$ cat src/rtl/ps2_tx.sv
// ps2_tx: host-to-device PS/2 transmitter (inhibit, request, 10 device-clocked bits, ack)
//
// Ports:
//   i_clk, i_rst_n   system clock, asynchronous active-low reset
//   i_data, i_send   byte to send and single-cycle send request (ignored while busy)
//   i_ps2_clk/data   PS/2 line levels as seen at the pins
//   o_ps2_clk_oe     1 = pull the clock line low
//   o_ps2_data_oe    1 = pull the data line low
//   o_busy           transfer in progress
//   o_done, o_err    one-cycle completion / failure pulses
module ps2_tx #(
    parameter int INHIBIT_CYC = 6000,
    parameter int FILT_LEN    = 8,
    parameter int TIMEOUT_CYC = 750000
) (
    input  logic       i_clk,
    input  logic       i_rst_n,
    input  logic [7:0] i_data,
    input  logic       i_send,
    input  logic       i_ps2_clk,
    input  logic       i_ps2_data,
    output logic       o_ps2_clk_oe,
    output logic       o_ps2_data_oe,
    output logic       o_busy,
    output logic       o_done,
    output logic       o_err
);
    localparam int CMAX = INHIBIT_CYC > TIMEOUT_CYC ? INHIBIT_CYC : TIMEOUT_CYC;
    localparam int CW   = $clog2(CMAX + 1);
    localparam int FW   = $clog2(FILT_LEN + 1);

    typedef enum logic [2:0] {IDLE, INHIBIT, REQ, SEND, ACK, WAIT_IDLE} state_t;

    state_t          state;
    logic [1:0]      clk_sync;
    logic [1:0]      dat_sync;
    logic [FW-1:0]   filt_cnt;
    logic            filt_clk;
    logic            filt_prev;
    logic [9:0]      frame;
    logic [3:0]      bit_cnt;
    logic [CW-1:0]   cnt;
    logic            fall;
    logic            dev_owned;
    logic            tmo;

    assign fall      = filt_prev & ~filt_clk;
    assign dev_owned = state == SEND || state == ACK || state == WAIT_IDLE;
    assign tmo       = dev_owned && !fall && cnt == CW'(TIMEOUT_CYC - 1);

    // Synchronizers idle high so a reset never fabricates a falling edge.
    always_ff @(posedge i_clk or negedge i_rst_n) begin
        if (!i_rst_n) begin
            clk_sync  <= 2'b11;
            dat_sync  <= 2'b11;
            filt_cnt  <= '0;
            filt_clk  <= 1'b1;
            filt_prev <= 1'b1;
        end else begin
            clk_sync  <= {clk_sync[0], i_ps2_clk};
            dat_sync  <= {dat_sync[0], i_ps2_data};
            filt_prev <= filt_clk;
            if (clk_sync[1] == filt_clk) begin
                filt_cnt <= '0;
            end else if (filt_cnt == FW'(FILT_LEN - 1)) begin
                filt_clk <= clk_sync[1];
                filt_cnt <= '0;
            end else begin
                filt_cnt <= filt_cnt + 1'b1;
            end
        end
    end

    always_ff @(posedge i_clk or negedge i_rst_n) begin
        if (!i_rst_n) begin
            state         <= IDLE;
            frame         <= '0;
            bit_cnt       <= '0;
            cnt           <= '0;
            o_ps2_clk_oe  <= 1'b0;
            o_ps2_data_oe <= 1'b0;
            o_busy        <= 1'b0;
            o_done        <= 1'b0;
            o_err         <= 1'b0;
        end else begin
            o_done <= 1'b0;
            o_err  <= 1'b0;
            // While the device owns the clock, cnt measures time since its last falling edge.
            if (dev_owned)
                cnt <= fall ? '0 : cnt + 1'b1;
            case (state)
                IDLE: begin
                    // A request coinciding with a completion pulse is dropped.
                    if (i_send && !o_done && !o_err) begin
                        frame        <= {1'b1, ~^i_data, i_data};
                        bit_cnt      <= '0;
                        cnt          <= '0;
                        o_busy       <= 1'b1;
                        o_ps2_clk_oe <= 1'b1;
                        state        <= INHIBIT;
                    end
                end
                INHIBIT: begin
                    if (cnt == CW'(INHIBIT_CYC - 1)) begin
                        cnt           <= '0;
                        o_ps2_data_oe <= 1'b1;
                        state         <= REQ;
                    end else begin
                        cnt <= cnt + 1'b1;
                    end
                end
                REQ: begin
                    o_ps2_clk_oe <= 1'b0;
                    cnt          <= '0;
                    state        <= SEND;
                end
                SEND: begin
                    if (fall) begin
                        o_ps2_data_oe <= ~frame[bit_cnt];
                        bit_cnt       <= bit_cnt + 1'b1;
                        if (bit_cnt == 4'd9)
                            state <= ACK;
                    end
                end
                ACK: begin
                    if (fall) begin
                        o_err  <= dat_sync[1];
                        o_busy <= ~dat_sync[1];
                        state  <= dat_sync[1] ? IDLE : WAIT_IDLE;
                    end
                end
                WAIT_IDLE: begin
                    if (filt_clk && dat_sync[1]) begin
                        o_done <= 1'b1;
                        o_busy <= 1'b0;
                        state  <= IDLE;
                    end
                end
                default: state <= IDLE;
            endcase
            // Timeout overrides whatever the state arm decided this cycle.
            if (tmo) begin
                o_done        <= 1'b0;
                o_err         <= 1'b1;
                o_busy        <= 1'b0;
                o_ps2_clk_oe  <= 1'b0;
                o_ps2_data_oe <= 1'b0;
                state         <= IDLE;
            end
        end
    end
endmodule

$ cat config.mk
export PLATFORM = asap7
export DESIGN_NAME = ps2_tx
export DESIGN_NICKNAME = d
export VERILOG_FILES = /design/src/rtl/ps2_tx.sv
export SDC_FILE = /design/constraint.sdc
export NUM_CORES = 1
export LEC_CHECK = 0
export ABC_AREA = 1
export BUFFER_PORTS_ARGS = -buffer_cell BUFx2_ASAP7_75t_R
export CAP_MARGIN = 5
export CORE_UTILIZATION = 45
export CORNER = TC
export DETAILED_ROUTE_END_ITERATION = 7
export PLACE_DENSITY = 0.63
export SLEW_MARGIN = 20
export SYNTH_ARGS = -nofsm -noshare
export SYNTH_HDL_FRONTEND = slang
export SYNTH_SLANG_ARGS = --single-unit
$ cat constraint.sdc
# times in ps, capacitances in fF
create_clock -name i_clk -period 295 [get_ports i_clk]
set_input_delay 44.25 -clock i_clk [delete_from_list [all_inputs] [get_ports i_clk]]
set_output_delay 44.25 -clock i_clk [all_outputs]
set_load 1 [all_outputs]
==> flow_summary_export.csv, run 1 <==
group,metric,value,unit
run_status,status,"complete, no violations",
timing,slew_headroom,47.3,%
finish,finalNetCount,518,
setup_path,r2r_setup_slack,8,ps
cts,cts_buffer_depth,2,
hold_path,hold-path-endpoint,"frame[6]$_DFFE_PN0P_",
finish,mostFrequentLayoutCells,"62 x NOR2x1, 53 x INVx1, 52 x DFFASRHQNx1, 52 x TIEHIx1, 51 x NAND2x1",
pwr,power.density,18800,nW/um2
setup_path,max_stage_delay,79,ps
timing,drv_slew,0,
cts,clock_sinks,52,
timing,finalSetupViolCount,0,
logic_synthesis,synthesis.area,52.3,um2
cts,clock-root-buffer,"BUFx4",
pwr,finalPower,1.16,mW
finish,drive_gt1_share,26.1,%
setup_path,reg2reg_from,"state[2]$_DFFE_PN0P_",
route,wl_per_cell,1.58,um
place,dp_hpwl,730,um
floorplanning,dieArea,163,um2
grt,gr-usage-all-layers,7.30,%
route,drtIter0Drc,58,
floorplanning,die_h,12.8,um
grt,grt_pass1_vias,3334,
setup_path,arrival,344,ps
setup_path,cp_max_fo,9,
logic_synthesis,synthXorXnorAreaFrac,5.83,%
timing,fin_crit_sh,97.4,%
finish,stdcell_count,584,
timing,rsz0062_at_grt,"true",
hold_path,min_path_cells,2,
route,firstDrtPassIters,4,
setup_path,start_kind,"flip-flop",
route,dr_wl_m4,50,um
logic_synthesis,synth_top_cell_area_share,37.7,%
setup_path,crit_chain,"AND2x4 > NAND2x1 > NOR2x1 > AO21x1 > AND2x2 > INVx4 > NOR2x1 > AO21x1",
route,wirelength,924,um
timing,min_period,287,ps
cts,cts_tree,"built",
setup_path,crit_required,351,ps
cts,numCtsBuffers,5,
floorplanning,start_util,46.2,%
logic_synthesis,synth_cell_types,32,
route,vias,3492,
grt,gr-total-overflow,0,
logic_synthesis,syn_inst,395,
setup_path,crit_path_top_delay_cell,"DFFASRHQNx1",
timing,fin_skew,4.60,ps
route,avgViaCountPerCell,5.98,
setup_path,end_kind,"flip-flop",
logic_synthesis,synthAdderAreaFrac,0,%
floorplanning,ioPinCount,18,
floorplanning,num_rows,39,
logic_synthesis,synth_compound_area_share,17.4,%
grt,grt_use_m3,15.0,%
timing,fmax,3480,MHz
timing,worst_pin_slew,169,ps
timing,hold_viol_final,0,
setup_path,critPathKind,"flip-flop to flip-flop",
cts,htreeDepth,2,
run,maxCapViolations,0,
setup_path,worst-path-buf-inv,1,
grt,top_usage_layer,"M2",
place,gp_congestion,0.521,
logic_synthesis,ys_warn_count,1,
hold_path,worstHoldStart,"i_data[6]",
grt,grt_max_degree,33,
finish,area_growth,18.5,%
finish,post-route-util,54.8,%
logic_synthesis,synth_largest_area_cell,"DFFASRHQNx1",
cts,path_clk_slew,30,ps
finish,diodes,0,
finish,layout_commonest_cell,"NOR2x1",
route,dr_wl_m3,478,um
cts,worstSkewPairLatency,60,ps
pwr,peakVddDrop,9420,uV
setup_path,worstReg2RegEnd,"cnt[0]$_DFF_PN0_",
place,portBuffers,17,
route,ant_nets,0,
logic_synthesis,ys_seq_area_share,37.7,%
pwr,cellLeakagePower,45.2,nW
logic_synthesis,synth_comb_area_leader,"simple AND/OR/NAND/NOR gates",
logic_synthesis,netlist_top_cells_area,"DFFASRHQNx1 38%, NOR2x1 10%, NAND2x1 8.5%, XOR2x2 4.6%, AO21x1 4.5%",
logic_synthesis,synth_flop_cell,"DFFASRHQNx1",
logic_synthesis,async_reset_ff_share,100,%
grt,grt_use_m4,1.38,%
route,wl_m2,370,um
logic_synthesis,ys_seq_elements,52,
place,dpl.cell_count,560,
route,drc,0,
timing,setup-tns-final,0,ps
grt,grt_pass1_wl,1570,um
hold_path,hold_class,"input port to flip-flop",
grt,grtUsagem2,17.3,%
setup_path,path_delay_family,"simple AND/OR/NAND/NOR gates",
floorplanning,die-width,12.8,um
logic_synthesis,synthSimpleGateAreaFrac,31.9,%
floorplanning,coreArea,113,um2
setup_path,rr_worst_depth,8,
logic_synthesis,avgSynthCellArea,0.132,um2
==> per-layer routing <==
| metal | up-vias | share of wire [%] |
|---|---|---|
| M6 | 0 | 0 |
| M1 | 1415 | - |
| M5 | 0 | 2.7 |
| M7 | - | 0 |
| M2 | 1933 | 40 |
| M3 | 116 | 52 |
| M4 | 28 | 5.4 |
==> stage by stage <==
stage	setup WS [ps]	cell area, um2	hold slack (ps)
floorplan	10.3	54.5	17.6
global placement	9.04	60.0	47.4
detailed placement	5.39	60.0	47.6
CTS	5.43	61.0	0.808
global route	-3.24	62.0	1.57
finish	7.62	62.0	5.55
==> worst reg2reg max path, delay by kind of cell (launching register included) <==
kind / cells / stage delay, ps
and+or+nand+nor: 5 / 125
DFF: 1 / 79
AOI/OAI and AO/OA: 2 / 52
buffers and inverters: 1 / 29
==> cell families after synthesis <==
family / count (synthesis)
buf+inv: 69
compound gates: 83
simple gates: 171
xor+xnor: 19
other cells: 1
flops: 52
==> flip-flops by register name, summed over array words and instances (netlist names) <==
register and count:
cnt 20, frame 10, bit_cnt 4, filt_cnt 4, state 3, clk_sync 2, dat_sync 2, filt_clk 1
filt_prev 1, o_busy 1, o_done 1, o_err 1, o_ps2_clk_oe 1, o_ps2_data_oe 1
==> worst max path at each step <==
stage	from	endpoint	slack, ps	cells past startpoint
after floorplan	cnt[0]$_DFF_PN0_	cnt[18]$_DFF_PN0_	10	8
after global placement	state[2]$_DFFE_PN0P_	state[2]$_DFFE_PN0P_	9	9
after detailed placement	state[2]$_DFFE_PN0P_	state[2]$_DFFE_PN0P_	5	9
after CTS	cnt[1]$_DFF_PN0_	cnt[18]$_DFF_PN0_	5	8
after global routing	cnt[1]$_DFF_PN0_	cnt[10]$_DFF_PN0_	-3	7
final	state[2]$_DFFE_PN0P_	cnt[0]$_DFF_PN0_	8	8
==> repair_timing <==
| action | in CTS | in global routing |
|---|---|---|
| setup buffers | 0 | 6 |
| gates resized for setup | 0 | 1 |
| hold endpoints to repair | 2 | 6 |
| hold buffers | 4 | 6 |
| setup endpoints to repair | 0 | 8 |
==> area by class of cell <==
type,instances,area [um2]
clock inverter,2,0.190
tap,78,2.27
timing repair buffer,64,5.50
clock buffer,6,0.583
sequential,52,19.7
inverter,57,2.64
tie,52,2.27
fill,606,51.2
multi-input combinational,273,28.8
==> synthesized netlist by cell type, drive strengths merged (4+ instances only) <==
| master | n |
|---|---|
| AND2 | 18 |
| AND3 | 10 |
| AO21 | 27 |
| AO22 | 6 |
| AOI21 | 13 |
| BUF | 12 |
| DFFASRHQN | 52 |
| INV | 57 |
| NAND2 | 54 |
| NAND3 | 8 |
| NOR2 | 69 |
| NOR3 | 5 |
| OA21 | 9 |
| OAI21 | 19 |
| OAI22 | 7 |
| XNOR2 | 4 |
| XOR2 | 15 |
==> where the power goes <==
group          total, mW  switching (mW)  leakage [nW]  internal (mW)
Clock              0.109          0.0712         0.895         0.0382
Combinational      0.730           0.408          36.1          0.321
Sequential         0.324          0.0591          8.22          0.265
Note: power is estimated with default switching activity, not from simulation.
==> run 2: changes to the inputs <==
--- a/config.mk
+++ b/config.mk
@@ -8,10 +8,12 @@
 export ABC_AREA = 1
 export BUFFER_PORTS_ARGS = -buffer_cell BUFx2_ASAP7_75t_R
 export CAP_MARGIN = 5
+export CORE_MARGIN = 1.2
 export CORE_UTILIZATION = 45
 export CORNER = TC
 export DETAILED_ROUTE_END_ITERATION = 7
 export PLACE_DENSITY = 0.63
+export REMOVE_ABC_BUFFERS = 1
 export SLEW_MARGIN = 20
 export SYNTH_ARGS = -nofsm -noshare
 export SYNTH_HDL_FRONTEND = slang
==> flow_summary_export.csv, run 2 (same netlist as run 1, synthesis figures left out) <==
group,metric,value,unit
run_status,status,"complete, no violations",
pwr,peakVddDrop,8410,uV
timing,worst_pin_slew,124,ps
setup_path,critPathKind,"flip-flop to flip-flop",
finish,largest_reg_flops,20,
grt,gr-usage-all-layers,6.57,%
finish,layout_commonest_cell,"NOR2x1",
floorplanning,ioPinCount,18,
cts,cts_tree,"built",
cts,numCtsBuffers,5,
floorplanning,die_h,13.2,um
floorplanning,num_rows,39,
timing,fin_skew,4.29,ps
grt,grtUsagem2,15.8,%
place,portBuffers,17,
finish,drive_gt1_share,25.4,%
route,drc,0,
setup_path,end_kind,"flip-flop",
route,vias,3469,
route,drtIter0Drc,65,
setup_path,cp_max_fo,11,
timing,slew_headroom,61.4,%
route,wl_per_cell,1.53,um
finish,fin_area,61.6,um2
cts,clock-root-buffer,"BUFx4",
finish,area_growth,17.8,%
grt,gr-total-overflow,0,
timing,rsz0062_at_grt,"false",
pwr,power.density,18700,nW/um2
cts,clock_sinks,52,
finish,n_fill_cell,651,
timing,min_period,283,ps
floorplanning,dieArea,174,um2
finish,finalNetCount,512,
timing,hold_viol_final,0,
grt,grt_max_degree,25,
route,avgViaCountPerCell,6.00,
floorplanning,start_util,46.5,%
hold_path,hold_class,"input port to flip-flop",
setup_path,start_kind,"flip-flop",
timing,drv_slew,0,
timing,finalSetupViolCount,0,
finish,seq_area,19.7,um2
place,place_area,59.5,um2
cts,htreeDepth,2,
timing,fmax,3530,MHz
grt,grt_pass1_vias,3270,
finish,regMostFlops,"cnt",
grt,top_usage_layer,"M2",
cts,cts_buffer_depth,2,
timing,fin_crit_sh,96.1,%
cts,path_clk_slew,30,ps
run,maxCapViolations,0,
place,dp_hpwl,711,um
place,gp_congestion,0.547,
finish,post-route-util,54.7,%
grt,grt_pass1_wl,1510,um
finish,multiInputGateArea,28.9,um2
finish,top_regs,"cnt x20, frame x10",
grt,grt_use_m4,1.41,%
finish,mostFrequentLayoutCells,"61 x NOR2x1, 53 x INVx1, 52 x DFFASRHQNx1, 52 x TIEHIx1, 51 x NAND2x1",
pwr,cellLeakagePower,44.3,nW
route,firstDrtPassIters,3,
setup_path,arrival,338,ps
grt,grt_use_m3,13.1,%
setup_path,crit_required,349,ps
route,ant_nets,0,
floorplanning,die-width,13.2,um
finish,diodes,0,
floorplanning,coreArea,113,um2
route,wirelength,884,um
cts,worstSkewPairLatency,60,ps
==> run 2: timing repair <==
| action | CTS | global route |
|---|---|---|
| hold endpoints to repair | 3 | 4 |
| resized for setup | 0 | 1 |
| endpoints found under the setup margin | 0 | 6 |
| setup buffers | 0 | 4 |
| hold buffers | 5 | 4 |
==> run 2: power by group <==
part,internal [mW],switching (mW)
registers,0.265,0.0651
logic,0.298,0.394
clock network,0.0589,0.0696
==> run 2: cell type report <==
| cell class | count | area share [%] |
|---|---|---|
| clock buffer | 7 | 1.44 |
| inverter | 57 | 4.26 |
| clock inverter | 1 | 0.189 |
| timing repair buffer | 58 | 7.81 |
| tie | 52 | 3.69 |
| multi-input combinational | 273 | 46.9 |
| tap | 78 | 3.69 |
| sequential | 52 | 32.0 |
==> run 2: worst paths after layout <==
path                       slack, ps                     end                   from  cells after the start
hold / removal                     4    frame[1]$_DFFE_PN0P_              i_data[1]                      2
setup / recovery                  12       cnt[13]$_DFF_PN0_   state[2]$_DFFE_PN0P_                      8
max in group asynchronous        195       cnt[13]$_DFF_PN0_                i_rst_n                      3
min in group asynchronous         10  bit_cnt[3]$_DFFE_PN0P_                i_rst_n                      2
hold reg to reg                   43   clk_sync[1]$_DFF_PN1_  clk_sync[0]$_DFF_PN1_                      1
setup reg to reg                  12       cnt[13]$_DFF_PN0_   state[2]$_DFFE_PN0P_                      8
==> run 2: through the flow <==
step / instances / worst slack [ps] / hold WS, ps / TNS, ps / power (mW)
floorplan: 434 / -34.1 / 17.6 / -79.2 / 0.874
global route: 578 / 0.0734 / 0.495 / 0 / 1.20
CTS: 570 / 7.08 / 0.452 / 0 / 1.15
global placement: 557 / 13.3 / 47.1 / 0 / 1.02
detailed placement: 557 / 9.11 / 47.8 / 0 / 1.02
finish: 578 / 11.6 / 3.57 / 0 / 1.15
==> run 2: metal layers <==
layer	vias up	routed length, um
M1	1403	-
M2	1954	379
M3	96	437
M4	16	46
M5	0	20
M6	0	0
M7	-	0
==> run 2: critical path: stages (launching register included) <==
cell and delay [ps]:
DFFASRHQNx1 78, AND2x4 33, NAND2x1 17, NOR2x1 31
AO21x1 28, AND2x2 23, BUFx3 30, NAND2x1 20
OAI21x1 13
